[config.mk]
export PLATFORM = ihp-sg13g2
export DESIGN_NAME = word_entry_flat
export DESIGN_NICKNAME = d
export VERILOG_FILES = /design/src/rtl/word_entry_if.sv /design/src/rtl/word_entry.sv /design/src/flat_wrapper.sv
export SDC_FILE = /design/constraint.sdc
export NUM_CORES = 1
export LEC_CHECK = 0
export ABC_AREA = 1
export BUFFER_PORTS_ARGS = -buffer_cell sg13g2_buf_2
export CAP_MARGIN = 20
export CORE_MARGIN = 20
export CORE_UTILIZATION = 62
export CTS_CLUSTER_SIZE = 6
export DETAILED_ROUTE_END_ITERATION = 10
export PLACE_DENSITY = 0.88
export SYNTH_ARGS = -nofsm -noshare
export SYNTH_HDL_FRONTEND = slang
export SYNTH_SLANG_ARGS = --single-unit
[constraint.sdc]
create_clock -name clock -period 3.4 [get_ports clock]
set_input_delay 0.34 -clock clock [delete_from_list [all_inputs] [get_ports clock]]
set_output_delay 0.34 -clock clock [all_outputs]
set_load 0.02 [all_outputs]
[src/rtl/word_entry_if.sv]
// Bundles the word_entry control and result signals. The slave side is the
// word_entry block; the master side is whatever drives start/buttons/letter
// and consumes the finished word.
interface word_entry_if #(
  parameter int MAX_LEN = 8
);
  logic                   start;
  logic [4:0]             letter;
  logic                   commit_btn;
  logic                   delete_btn;
  logic                   rot_enable;
  logic                   rot_reload;
  logic [4:0]             rot_reload_val;
  logic [5*MAX_LEN-1:0]   word;
  logic [3:0]             length;
  logic                   busy;
  logic                   done;

  modport master (
    output start, letter, commit_btn, delete_btn,
    input  rot_enable, rot_reload, rot_reload_val, word, length, busy, done
  );

  modport slave (
    input  start, letter, commit_btn, delete_btn,
    output rot_enable, rot_reload, rot_reload_val, word, length, busy, done
  );
endinterface

[src/rtl/word_entry.sv]
// word_entry: collects up to MAX_LEN letters from the rotary selector using
// debounced commit/delete pushbuttons, reloads the selector for each new
// character position, and emits the finished word with a one-cycle done.
module word_entry #(
  parameter int MAX_LEN         = 8,
  parameter int DEBOUNCE_CYCLES = 250000
) (
  input  logic        clock,
  input  logic        reset,
  word_entry_if.slave bus
);

  localparam int            CW       = $clog2(DEBOUNCE_CYCLES + 1);
  localparam logic [CW-1:0] CNT_LAST = CW'(DEBOUNCE_CYCLES - 1);
  localparam logic [4:0]    END_CODE = 5'd26;
  localparam logic [4:0]    LAST_LTR = 5'd25;
  localparam logic [3:0]    LEN_MAX  = 4'(MAX_LEN);

  typedef enum logic [1:0] {
    IDLE,
    ENTER,
    DONE
  } state_t;

  // ---------------------------------------------------------------------
  // Button conditioning: bit 0 = commit, bit 1 = delete
  // ---------------------------------------------------------------------
  logic [1:0] raw;
  logic [1:0] sync1;
  logic [1:0] sync2;
  logic [1:0] level;
  logic [1:0] level_d;
  logic [1:0] pulse;
  logic       commit_p;
  logic       delete_p;

  assign raw      = {bus.delete_btn, bus.commit_btn};
  assign commit_p = pulse[0];
  assign delete_p = pulse[1];

  for (genvar g = 0; g < 2; g++) begin : g_btn
    logic [CW-1:0] cnt;

    // Synchronize, require DEBOUNCE_CYCLES consecutive differing samples
    // before accepting a new level, then register a rising-edge pulse.
    always_ff @(posedge clock or posedge reset) begin
      if (reset) begin
        sync1[g]   <= 1'b0;
        sync2[g]   <= 1'b0;
        level[g]   <= 1'b0;
        level_d[g] <= 1'b0;
        pulse[g]   <= 1'b0;
        cnt        <= '0;
      end else begin
        sync1[g]   <= raw[g];
        sync2[g]   <= sync1[g];
        level_d[g] <= level[g];
        pulse[g]   <= level[g] & ~level_d[g];
        if (sync2[g] == level[g]) begin
          cnt <= '0;
        end else if (cnt == CNT_LAST) begin
          cnt      <= '0;
          level[g] <= sync2[g];
        end else begin
          cnt <= cnt + CW'(1);
        end
      end
    end
  end

  // ---------------------------------------------------------------------
  // Entry FSM and output registers
  // ---------------------------------------------------------------------
  state_t               state;
  state_t               state_n;
  logic [5*MAX_LEN-1:0] word_q;
  logic [5*MAX_LEN-1:0] word_n;
  logic [3:0]           len_q;
  logic [3:0]           len_n;
  logic [3:0]           last_idx;
  logic [4:0]           removed;
  logic                 reload_q;
  logic                 reload_n;
  logic [4:0]           reload_val_q;
  logic [4:0]           reload_val_n;
  logic                 busy_q;
  logic                 done_q;

  // Next-state, word/length updates and selector reload requests.
  always_comb begin
    state_n      = state;
    word_n       = word_q;
    len_n        = len_q;
    reload_n     = 1'b0;
    reload_val_n = reload_val_q;
    last_idx     = len_q - 4'd1;
    removed      = END_CODE;

    for (int unsigned i = 0; i < MAX_LEN; i++) begin
      if (32'(last_idx) == i) begin
        removed = word_q[5*i +: 5];
      end
    end

    case (state)
      IDLE: begin
        if (bus.start) begin
          for (int unsigned i = 0; i < MAX_LEN; i++) begin
            word_n[5*i +: 5] = END_CODE;
          end
          len_n        = '0;
          state_n      = ENTER;
          reload_n     = 1'b1;
          reload_val_n = '0;
        end
      end

      ENTER: begin
        if (commit_p && !delete_p) begin
          if (bus.letter <= LAST_LTR) begin
            for (int unsigned i = 0; i < MAX_LEN; i++) begin
              if (32'(len_q) == i) begin
                word_n[5*i +: 5] = bus.letter;
              end
            end
            len_n = len_q + 4'd1;
            if (len_q + 4'd1 == LEN_MAX) begin
              state_n = DONE;
            end else begin
              reload_n     = 1'b1;
              reload_val_n = '0;
            end
          end else if (bus.letter == END_CODE && len_q != '0) begin
            state_n = DONE;
          end
        end else if (delete_p && !commit_p && len_q != '0) begin
          for (int unsigned i = 0; i < MAX_LEN; i++) begin
            if (32'(last_idx) == i) begin
              word_n[5*i +: 5] = END_CODE;
            end
          end
          len_n        = last_idx;
          reload_n     = 1'b1;
          reload_val_n = removed;
        end
      end

      DONE: begin
        state_n = IDLE;
      end

      default: begin
        state_n = IDLE;
      end
    endcase
  end

  // State and registered outputs; busy/done are decoded from the next state
  // so they line up with the state they describe.
  always_ff @(posedge clock or posedge reset) begin
    if (reset) begin
      state        <= IDLE;
      word_q       <= {MAX_LEN{END_CODE}};
      len_q        <= '0;
      reload_q     <= 1'b0;
      reload_val_q <= '0;
      busy_q       <= 1'b0;
      done_q       <= 1'b0;
    end else begin
      state        <= state_n;
      word_q       <= word_n;
      len_q        <= len_n;
      reload_q     <= reload_n;
      reload_val_q <= reload_val_n;
      busy_q       <= (state_n == ENTER);
      done_q       <= (state_n == DONE);
    end
  end

  assign bus.rot_enable     = busy_q;
  assign bus.busy           = busy_q;
  assign bus.done           = done_q;
  assign bus.rot_reload     = reload_q;
  assign bus.rot_reload_val = reload_val_q;
  assign bus.word           = word_q;
  assign bus.length         = len_q;

endmodule

[src/flat_wrapper.sv]
// flat-port wrapper written by rule: the top's interface ports become plain ports
module word_entry_flat 
#(
  parameter int MAX_LEN         = 8,
  parameter int DEBOUNCE_CYCLES = 250000
)
  (clock, reset, bus_start, bus_letter, bus_commit_btn, bus_delete_btn, bus_rot_enable, bus_rot_reload, bus_rot_reload_val, bus_word, bus_length, bus_busy, bus_done);
  word_entry_if #(.MAX_LEN(MAX_LEN)) bus_i ();
  input  logic clock;
  input  logic reset;
  input wire logic [$bits(bus_i.start)-1:0] bus_start;
  input wire logic [$bits(bus_i.letter)-1:0] bus_letter;
  input wire logic [$bits(bus_i.commit_btn)-1:0] bus_commit_btn;
  input wire logic [$bits(bus_i.delete_btn)-1:0] bus_delete_btn;
  output wire logic [$bits(bus_i.rot_enable)-1:0] bus_rot_enable;
  output wire logic [$bits(bus_i.rot_reload)-1:0] bus_rot_reload;
  output wire logic [$bits(bus_i.rot_reload_val)-1:0] bus_rot_reload_val;
  output wire logic [$bits(bus_i.word)-1:0] bus_word;
  output wire logic [$bits(bus_i.length)-1:0] bus_length;
  output wire logic [$bits(bus_i.busy)-1:0] bus_busy;
  output wire logic [$bits(bus_i.done)-1:0] bus_done;
  assign bus_i.start = bus_start;
  assign bus_i.letter = bus_letter;
  assign bus_i.commit_btn = bus_commit_btn;
  assign bus_i.delete_btn = bus_delete_btn;
  assign bus_rot_enable = bus_i.rot_enable;
  assign bus_rot_reload = bus_i.rot_reload;
  assign bus_rot_reload_val = bus_i.rot_reload_val;
  assign bus_word = bus_i.word;
  assign bus_length = bus_i.length;
  assign bus_busy = bus_i.busy;
  assign bus_done = bus_i.done;
  word_entry #(.MAX_LEN(MAX_LEN), .DEBOUNCE_CYCLES(DEBOUNCE_CYCLES)) u_core (.clock(clock), .reset(reset), .bus(bus_i));
endmodule
==> impl_metrics.py, run 1 <==
metrics = {
    "power": {
        "p_sw_share_pct": 16.4,
        "p_seq_share_pct": 67.1,
        "power_density_nw_per_um2": 253,
        "p_int_w": 0.00200,
        "pwr-share-comb_pct": 5.6,
        "ir_drop_mv": 3.23,
        "clkPwrFrac_pct": 27.3,
        "switchingPower_w": 0.000393,
        "p_leak_nw": 288,
        "p_total_w": 0.00239,
    },
    "finish": {
        "nets": 634,
        "final_util_pct": 72.1,
        "n_fill_cell": 556,
        "drive_above_1_share_pct": 15.4,
        "syn2layout_area_growth_pct": 13.0,
        "n_antenna_cell": 0,
        "fin_area_um2": 9450,
    },
    "global_routing": {
        "grt_overflow": 0,
        "track_usage_pct": 8.96,
        "grt_antenna_before_repair": 0,
        "grt_pass1_vias": 3891,
        "grt_pass1_wl_um": 24700,
        "grt_max_degree": 17,
    },
    "setup_path": {
        "cp_cell_sequence": "nor2_1 -> inv_1 -> nor2_1 -> nand2_1 -> nand3_1 -> a22oi_1 -> nand2_1 -> buf_1 -> a21oi_1 -> o21ai_1 -> buf_1 -> nand2_1 -> o21ai_1",
        "critPathMaxFanout": 8,
        "cp.required_ns": 3.59,
        "r2r_start": "u_core.bus.length[1]$_DFFE_PP0P_",
        "critical-path-top-delay-family": "simple AND/OR/NAND/NOR gates",
        "path_common_cell": "nand2_1",
        "startpoint_type": "flip-flop",
        "cp_slowest_cell": "dfrbpq_1",
        "critPathKind": "flip-flop to flip-flop",
        "r2r_slack_ns": 1.54,
        "arrival_ns": 2.06,
        "crit_buf_inv": 3,
        "startpoint": "u_core.bus.length[1]$_DFFE_PP0P_",
        "cp_slowest_stage_delay_ns": 0.23,
        "worstSetupEndpointType": "flip-flop",
    },
    "placement": {
        "portBuffers": 62,
        "dp_hpwl_um": 12100,
        "place_congestion": 0.529,
        "placed_cell_area_um2": 8990,
    },
    "synthesis": {
        "syn_inst": 532,
        "seq_area_frac_synth_pct": 57.4,
        "yosysWarnings": 1,
        "synthTopCellsByCount": "dfrbpq_1, inv_1, nand2_1",
        "syn_area_um2": 8370,
        "synth_ff_type": "dfrbpq_1",
        "syn_avg_cell_area_um2": 15.7,
        "synth_top_cell_area_share_pct": 57.4,
        "mappedNetlistNets": 542,
        "synth-seq-cells": 98,
        "yosysTopAreaCell": "dfrbpq_1",
        "yosysMostFrequentCell": "dfrbpq_1",
        "synthDistinctLibCells": 26,
        "synth.area.top_cells": "dfrbpq_1, nand2_1, o21ai_1",
    },
    "timing": {
        "worst_pin_slew_ns": 0.541,
        "finalCritPeriodShare_pct": 54.8,
        "fin_crit_ns": 1.86,
        "drv_fanout": 1,
        "hold_ws_ns": 0.0909,
        "finalMaxSlewViolations": 0,
        "finalSetupViolCount": 0,
        "rsz0062_at_grt": "no",
        "fin_skew_ns": 0.00635,
        "fmax_mhz": 536,
        "hold_viol": 0,
        "timing.slew.headroom_pct": 78.4,
        "finalSetupTns_ns": 0,
    },
    "cts": {
        "clockBufferDepth": 2,
        "cts_sinks": 98,
        "cts_resized": 0,
        "cts.clk_slew.worst_paths_ns": 0.04,
        "cts_setup_buffers": 0,
        "clk_latency_ns": 0.34,
        "cts-root-buf": "buf_4",
        "cts_tree": "done",
        "cts_hold_buf": 0,
        "cts_buffers": 17,
        "htreeDepth": 4,
    },
    "detailed_routing": {
        "vias_per_cell": 6.39,
        "wl_um": 15700,
        "drc_errors": 0,
        "detail-route-antenna-nets": 0,
        "dr.pass1.iters": 5,
        "wl_per_cell_um": 24.7,
        "drt_first_iter_violations": 333,
        "vias": 4066,
    },
    "die": {
        "tap_cells": 0,
        "core-area_um2": 13100,
        "fp.dieH_um": 156,
        "initial_core_util_pct": 63.8,
        "rows": 30,
        "dieArea_um2": 24400,
        "io_pins": 63,
        "die_x_um": 156,
    },
    "hold_path": {
        "min_from": "bus_delete_btn",
        "min_path_type": "primary input to flip-flop",
    },
    "status": {
        "violations": "fanout limit",
        "outcome": "complete, but fails checks",
    },
    "flow_run": {
        "maxCapViolCount": 0,
    },
}
[flip-flops by register name (all words and copies together) (netlist names), 2 cells and up]
| register | cells |
|---|---|
| u_core.bus.word | 40 |
| u_core.g_btn.cnt | 36 |
| u_core.bus.rot_reload_val | 5 |
| u_core.bus.length | 4 |
| u_core.level | 2 |
| u_core.level_d | 2 |
| u_core.sync1 | 2 |
| u_core.sync2 | 2 |
[cells in the final DEF (no fill, tap or decap), types with 7 or more instances in the layout]
cell type  instances
inv_1            102
dfrbpq_1          98
nand2_1           68
nor2_1            65
buf_2             62
o21ai_1           53
nor3_1            34
buf_1             30
a21oi_1           20
buf_8             16
nand4_1           14
nand3_1           11
nor2b_1           11
a22oi_1           10
nor3_2             7
[power by group through the flow]
stage	Clock [W]	Sequential [W]	Combinational, W
6_report	0.000652	0.00161	0.000134
5_1_grt	0.000698	0.00161	0.000147
4_1_cts	0.000659	0.00160	0.000134
3_5_place_dp	0	0.00162	0.000133
3_3_place_gp	0	0.00162	0.000129
2_1_floorplan	0	0.00163	0.0000760
[metrics by stage]
step           std cells  setup WS (ns)
2_1_floorplan        532           1.16
3_3_place_gp         605           1.77
3_5_place_dp         605           1.65
4_1_cts              636           1.62
5_1_grt              636           1.38
6_report             636           1.54
[worst register-to-register path, delay by kind of cell (launching register included)]
kind | cells | stage delay, ns
AO/OA/AOI/OAI | 4 | 0.29
buffers and inverters | 3 | 0.46
flip-flops | 1 | 0.23
AND/OR/NAND/NOR | 6 | 0.75
[cell type report]
type / instances / area (um2) / area share, %
sequential: 98 / 4800 / 50.8
multi-input combinational: 327 / 2930 / 31.0
timing repair buffer: 92 / 780 / 8.25
inverter: 88 / 479 / 5.07
clock buffer: 17 / 392 / 4.15
clock inverter: 14 / 76.2 / 0.806
[cells by family after synthesis]
group | count (synthesis) | share of synthesized area [%]
flops | 98 | 57.4
simple gates | 234 | 23.9
compound gates | 89 | 10.3
xor+xnor | 2 | 0.347
mux | 2 | 0.434
buf+inv | 107 | 7.65
[metal layers]
| metal | track usage, % | vias to the layer above | wire length [um] |
|---|---|---|---|
| Metal1 | - | 2010 | - |
| Metal2 | 24.5 | 1852 | 8350 |
| Metal3 | 12.2 | 198 | 6200 |
| Metal4 | 0.743 | 6 | 1170 |
| Metal5 | 0 | - | 23 |
[path summary, 6_finish.rpt]
kind,to,cells after the start
max reg2reg,u_core.bus.word[27]$_DFFE_PP0P_,13
min,u_core.sync1[1]$_DFF_PP0_,1
max,u_core.bus.word[27]$_DFFE_PP0P_,13
max in group asynchronous,u_core.bus.word[8]$_DFFE_PP1P_,6
min in group asynchronous,u_core.g_btn[0].cnt[14]$_DFF_PP0_,3
min reg2reg,u_core.sync2[1]$_DFF_PP0_,0
(Power assumes the default switching activity.)
==> run 2, diff against run 1 <==
--- a/config.mk
+++ b/config.mk
@@ -5,14 +5,14 @@
 export SDC_FILE = /design/constraint.sdc
 export NUM_CORES = 1
 export LEC_CHECK = 0
-export ABC_AREA = 1
+export ABC_AREA = 0
 export BUFFER_PORTS_ARGS = -buffer_cell sg13g2_buf_2
 export CAP_MARGIN = 20
 export CORE_MARGIN = 20
-export CORE_UTILIZATION = 62
+export CORE_UTILIZATION = 59
 export CTS_CLUSTER_SIZE = 6
 export DETAILED_ROUTE_END_ITERATION = 10
-export PLACE_DENSITY = 0.88
+export PLACE_DENSITY = 0.82
 export SYNTH_ARGS = -nofsm -noshare
 export SYNTH_HDL_FRONTEND = slang
 export SYNTH_SLANG_ARGS = --single-unit
==> constraint.sdc (replaced) <==
create_clock -name clock -period 1.8 [get_ports clock]
set_input_delay 0.18 -clock clock [delete_from_list [all_inputs] [get_ports clock]]
set_output_delay 0.18 -clock clock [all_outputs]
set_load 0.02 [all_outputs]
==> run 2 against run 1 <==
The run still ends with fanout limit unresolved. Critical path depth is 7 lower. Fmax is 17% higher. Sequential share of layout area is 6.5 points lower. Register-to-register slack worse by 1.3 ns. Synthesized area is 19% higher. Utilization is 5.0 points lower. Clock skew is 0.0021 ns higher. Power is 93% higher. Largest cell class unchanged.
==> impl_metrics.py, run 2 <==
metrics = {
    "hold_path": {
        "min_path_type": "primary input to async pin",
    },
    "synthesis": {
        "syn_area_um2": 9950,
        "synth_top_cell_area_share_pct": 48.3,
        "syn_inst": 617,
        "yosysMostFrequentCell": "dfrbpq_1",
        "syn_avg_cell_area_um2": 16.1,
        "seq_area_frac_synth_pct": 48.3,
        "yosysTopAreaCell": "dfrbpq_1",
        "synth-seq-cells": 98,
        "mappedNetlistNets": 627,
        "synthDistinctLibCells": 34,
        "synth.area.top_cells": "dfrbpq_1, nand2_1, nor2_1",
        "synthTopCellsByCount": "dfrbpq_1, nand2_1, nor2_1",
        "yosysWarnings": 1,
        "synth_ff_type": "dfrbpq_1",
    },
    "power": {
        "p_leak_nw": 390,
        "ir_drop_mv": 3.30,
        "power_density_nw_per_um2": 427,
    },
    "finish": {
        "largest_reg_flops": 40,
        "syn2layout_area_growth_pct": 8.95,
        "mostFrequentLayoutCells": "dfrbpq_1, buf_2, buf_1, nand2_1, inv_1",
        "final_common_cell": "dfrbpq_1",
        "n_fill_cell": 789,
        "drive_above_1_share_pct": 12.7,
        "nets": 717,
        "fin_area_um2": 10800,
        "n_antenna_cell": 0,
    },
    "timing": {
        "hold_ws_ns": 0.0935,
        "fin_crit_ns": 1.59,
        "fin_skew_ns": 0.00845,
        "worst_pin_slew_ns": 0.465,
        "finalSetupViolCount": 0,
        "timing.slew.headroom_pct": 81.4,
        "finalSetupTns_ns": 0,
        "finalMaxSlewViolations": 0,
        "finalCritPeriodShare_pct": 88.6,
        "fmax_mhz": 627,
        "hold_viol": 0,
        "rsz0062_at_grt": "no",
        "drv_fanout": 1,
    },
    "setup_path": {
        "startpoint_type": "flip-flop",
        "cp_cell_sequence": "nand2b_1 -> a21o_1 -> a221oi_1 -> buf_1 -> a21oi_1 -> nand2b_1",
        "worstSetupEndpointType": "flip-flop",
        "critPathKind": "flip-flop to flip-flop",
        "crit_buf_inv": 1,
        "path_common_cell": "nand2b_1",
        "arrival_ns": 1.82,
        "cp_slowest_cell": "a221oi_1",
        "cp_slowest_stage_delay_ns": 0.39,
        "critPathMaxFanout": 8,
        "critical-path-top-delay-family": "compound AO/OA/AOI/OAI gates",
        "cp.required_ns": 2.03,
    },
    "global_routing": {
        "track_usage_pct": 9.26,
        "metal3_usage_pct": 13.4,
        "grt_antenna_before_repair": 0,
        "grt_pass1_wl_um": 30600,
        "top_usage_layer": "Metal2",
        "grt_max_degree": 17,
        "grt_overflow": 0,
        "use_metal2_pct": 24.8,
        "metal4_usage_pct": 0.239,
        "grt_pass1_vias": 4661,
    },
    "placement": {
        "place_congestion": 0.515,
        "placed_cell_area_um2": 10300,
        "dp_hpwl_um": 14700,
        "portBuffers": 62,
    },
    "die": {
        "fp.dieH_um": 170,
        "dieArea_um2": 28900,
        "io_pins": 63,
        "tap_cells": 0,
        "initial_core_util_pct": 61.5,
        "die_x_um": 170,
        "core-area_um2": 16200,
        "rows": 33,
    },
    "detailed_routing": {
        "drc_errors": 0,
        "wl_metal4_um": 1190,
        "drt_first_iter_violations": 314,
        "wl_um": 19500,
        "vias": 4685,
        "vias_per_cell": 6.52,
        "wl_metal3_um": 7990,
        "detail-route-antenna-nets": 0,
        "metal2_length_um": 10300,
        "dr.pass1.iters": 4,
        "wl_per_cell_um": 27.1,
    },
    "cts": {
        "cts.clk_slew.worst_paths_ns": 0.04,
        "cts_sinks": 98,
        "clockBufferDepth": 2,
        "htreeDepth": 4,
        "cts_resized": 0,
        "cts-root-buf": "buf_4",
        "clk_latency_ns": 0.35,
        "cts_tree": "done",
        "cts_buffers": 17,
    },
    "flow_run": {
        "maxCapViolCount": 0,
    },
    "status": {
        "outcome": "complete, but fails checks",
        "violations": "fanout limit",
    },
}
==> run 2: cell count changes in the layout (fill, tap and decap cells not counted), sizes merged, moves of 14 or more <==
cell    delta
a22oi     +14
nand2     -18
nor2      -14
and2      +28
nand2b    +17
a21o      +15
inv       -47
nand3     +20
o21ai     -20
nor3      -24
buf       +29
xnor2     +24
==> run 2: power breakdown <==
group / total [W] / internal [W] / switching [W]
clock: 0.00126 / 0.000695 / 0.000569
sequential: 0.00308 / 0.00303 / 0.0000550
combinational: 0.000280 / 0.000112 / 0.000167
==> run 2: path summary, 6_finish.rpt <==
kind,startpoint,to,slack [ns],depth (start not counted)
setup / recovery,u_core.delete_p$_DFF_PP0_,u_core.bus.word[10]$_DFFE_PP0P_,0.21,6
hold / removal,reset,u_core.bus.word[18]$_DFFE_PP1P_,0.09,2
setup reg to reg,u_core.delete_p$_DFF_PP0_,u_core.bus.word[10]$_DFFE_PP0P_,0.21,6
hold reg to reg,u_core.sync1[0]$_DFF_PP0_,u_core.sync2[0]$_DFF_PP0_,0.20,0
max in group asynchronous,reset,u_core.bus.word[36]$_DFFE_PP1P_,1.16,4
min in group clock,bus_letter[2],u_core.bus.done$_DFF_PP0_,0.11,3
==> run 2: cell type report <==
type                       instances  area, um2  share of cell area, %
clock inverter                    14       76.2                  0.703
multi-input combinational        426       4320                   39.8
inverter                          41        225                   2.08
clock buffer                      17        392                   3.62
timing repair buffer             123       1030                   9.47
sequential                        98       4800                   44.3
==> run 2: stage by stage <==
step | worst slack [ns] | cells | util (%) | power (W)
global route | 0.0704 | 719 | 67.1 | 0.00475
global placement | 0.294 | 686 | 64.0 | 0.00338
CTS | 0.238 | 719 | 67.1 | 0.00464
detailed placement | 0.246 | 686 | 64.0 | 0.00339
finish | 0.206 | 719 | 67.1 | 0.00462
floorplan | 0.536 | 617 | - | 0.00327
==> run 2: repair_timing <==
item,CTS,global route
hold buffers,2,0
setup buffers,0,0
endpoints found under the hold margin,2,0
==> run 2: cells by family after synthesis <==
group,after synthesis,share of synthesized area [%]
xor gates and xnor gates,36,5.25
muxes,15,2.74
buffers and inverters,93,8.33
and+or+nand+nor,265,23.7
DFF,98,48.3
AOI/OAI and AO/OA,110,11.8
==> run 2: routing by layer <==
metal   share of wire (%)  vias up
Metal1                  -     2344
Metal2                 53     2123
Metal3                 41      214
Metal4                6.1        4
Metal5              0.082        -
==> run 3, diff against run 2 <==
--- a/config.mk
+++ b/config.mk
@@ -13,6 +13,7 @@
 export CTS_CLUSTER_SIZE = 6
 export DETAILED_ROUTE_END_ITERATION = 10
 export PLACE_DENSITY = 0.82
+export RECOVER_POWER = 100
 export SYNTH_ARGS = -nofsm -noshare
 export SYNTH_HDL_FRONTEND = slang
 export SYNTH_SLANG_ARGS = --single-unit
==> run 3 against run 2 <==
The run still ends with fanout limit unresolved. Combinational power fell by 6%. Via count rose by 1.0%. Flip-flop and latch count did not move. Fmax fell by 1.6%. Utilization fell by 0.68 points. Hold slack improved by 0.022 ns. First-iteration DRC count fell by 9.2%. Die area did not move. Critical path depth did not move. Wire length fell by 0.13%. Count of clock-buffer cells in the layout did not move. Critical path type unchanged. Largest cell class unchanged. Largest power group unchanged. Highest routed layer is now Metal4.
==> impl_metrics.py, run 3 (synthesis results as in run 2) <==
metrics = {
    "status": {
        "outcome": "complete, but fails checks",
        "violations": "fanout limit",
    },
    "power": {
        "power_density_nw_per_um2": 430,
        "ir_drop_mv": 3.18,
        "p_leak_nw": 390,
    },
    "timing": {
        "finalSetupTns_ns": 0,
        "hold_viol": 0,
        "finalSetupViolCount": 0,
        "rsz0062_at_grt": "no",
        "drv_fanout": 1,
        "fin_skew_ns": 0.00818,
        "fmax_mhz": 617,
        "fin_crit_ns": 1.62,
        "worst_pin_slew_ns": 0.447,
        "finalMaxSlewViolations": 0,
        "timing.slew.headroom_pct": 82.2,
        "finalCritPeriodShare_pct": 90.0,
    },
    "global_routing": {
        "track_usage_pct": 9.26,
        "grt_pass1_wl_um": 30600,
        "grt_overflow": 0,
        "grt_antenna_before_repair": 0,
        "grt_pass1_vias": 4661,
        "grt_max_degree": 17,
    },
    "setup_path": {
        "r2r_start": "u_core.delete_p$_DFF_PP0_",
        "r2r_end": "u_core.bus.word[35]$_DFFE_PP0P_",
        "arrival_ns": 1.84,
        "worstSetupEndpointType": "flip-flop",
        "critPathMaxFanout": 8,
        "startpoint_type": "flip-flop",
        "cp.required_ns": 2.02,
        "critPathKind": "flip-flop to flip-flop",
        "r2r_slack_ns": 0.18,
        "rr_worst_depth": 6,
    },
    "cts": {
        "cts_tree": "done",
        "clk_latency_ns": 0.35,
        "cts_setup_buffers": 0,
        "htreeDepth": 4,
        "cts-root-buf": "buf_4",
        "cts_buffers": 17,
        "clockBufferDepth": 2,
        "cts_resized": 0,
        "cts_sinks": 98,
        "cts.clk_slew.worst_paths_ns": 0.04,
    },
    "detailed_routing": {
        "drc_errors": 0,
        "detail-route-antenna-nets": 0,
        "drt_first_iter_violations": 285,
        "wl_metal4_um": 1200,
        "dr.pass1.iters": 4,
        "vias_per_cell": 6.58,
        "wl_metal3_um": 8000,
        "metal2_length_um": 10200,
        "vias": 4733,
        "wl_um": 19400,
        "wl_per_cell_um": 27.0,
    },
    "finish": {
        "final_common_cell": "buf_1",
        "n_fill_cell": 821,
        "n_antenna_cell": 0,
        "drive_above_1_share_pct": 4.59,
        "largest_reg_flops": 40,
        "syn2layout_area_growth_pct": 7.84,
        "nets": 717,
        "final_util_pct": 66.4,
        "mostFrequentLayoutCells": "buf_1, dfrbpq_1, inv_1, nor2_1, nand2_1",
    },
    "placement": {
        "place_congestion": 0.515,
        "dp_hpwl_um": 14700,
        "portBuffers": 62,
    },
    "die": {
        "initial_core_util_pct": 61.5,
        "rows": 33,
        "io_pins": 63,
        "dieArea_um2": 28900,
        "core-area_um2": 16200,
        "die_x_um": 170,
        "fp.dieH_um": 170,
        "tap_cells": 0,
    },
    "hold_path": {
        "hold_depth": 3,
        "min_from": "bus_letter[2]",
        "hold_end": "u_core.bus.done$_DFF_PP0_",
        "min_path_type": "primary input to flip-flop",
    },
    "flow_run": {
        "maxCapViolCount": 0,
    },
}
-- run 3: final cells by class --
| class | count | area [um2] | area share [%] |
|---|---|---|---|
| clock buffers | 17 | 392 | 3.65 |
| multi-input cells | 426 | 4310 | 40.2 |
| repair buffers | 123 | 927 | 8.64 |
| clock inverters | 14 | 76.2 | 0.710 |
| flip-flops and latches | 98 | 4800 | 44.7 |
| inverters | 41 | 223 | 2.08 |
-- run 3: worst max path at each step --
stage                                     startpoint                         endpoint  slack, ns  cells after the start
floorplan           u_core.bus.length[0]$_DFFE_PP0P_  u_core.bus.word[30]$_DFFE_PP0P_       0.54                      8
global placement           u_core.delete_p$_DFF_PP0_  u_core.bus.word[10]$_DFFE_PP0P_       0.29                      6
detailed placement         u_core.delete_p$_DFF_PP0_  u_core.bus.word[10]$_DFFE_PP0P_       0.25                      6
CTS                        u_core.delete_p$_DFF_PP0_  u_core.bus.word[10]$_DFFE_PP0P_       0.24                      6
global route               u_core.delete_p$_DFF_PP0_  u_core.bus.word[20]$_DFFE_PP0P_       0.07                      6
finish                     u_core.delete_p$_DFF_PP0_  u_core.bus.word[35]$_DFFE_PP0P_       0.18                      6
-- run 3: through the flow --
step / cells / cell area (um2) / power (W) / hold WS (ns) / worst slack (ns)
floorplan: 617 / 9950 / 0.00327 / 0.184 / 0.536
global placement: 686 / 10300 / 0.00338 / 0.185 / 0.294
detailed placement: 686 / 10300 / 0.00339 / 0.188 / 0.246
CTS: 719 / 10800 / 0.00464 / 0.0786 / 0.238
global route: 719 / 10700 / 0.00473 / 0.0803 / 0.0704
finish: 719 / 10700 / 0.00461 / 0.116 / 0.180
-- run 3: timing repair --
action,4_1_cts,5_1_grt
endpoints found under the hold margin,2,0
hold buffers,2,0
endpoints found under the setup margin,0,0
-- run 3: routing by layer --
layer,vias to the layer above,share of wire [%],global-route usage [%]
Metal2,2176,53,24.8
Metal4,0,6.2,0.239
Metal1,2348,-,-
Metal3,209,41,13.4
Metal5,-,0,0
-- run 3: where the power goes --
group	switching (W)	internal (W)	total, W
Clock	0.000571	0.000695	0.00127
Combinational	0.000166	0.0000979	0.000264
Sequential	0.0000545	0.00303	0.00308
-- run 3: critical path: stages (launching register included) --
cell and delay (ns):
dfrbpq_1 0.18, nand2b_1 0.24, buf_1 0.19, a21oi_1 0.30
a221oi_1 0.18, nor2_2 0.19, mux2_1 0.20
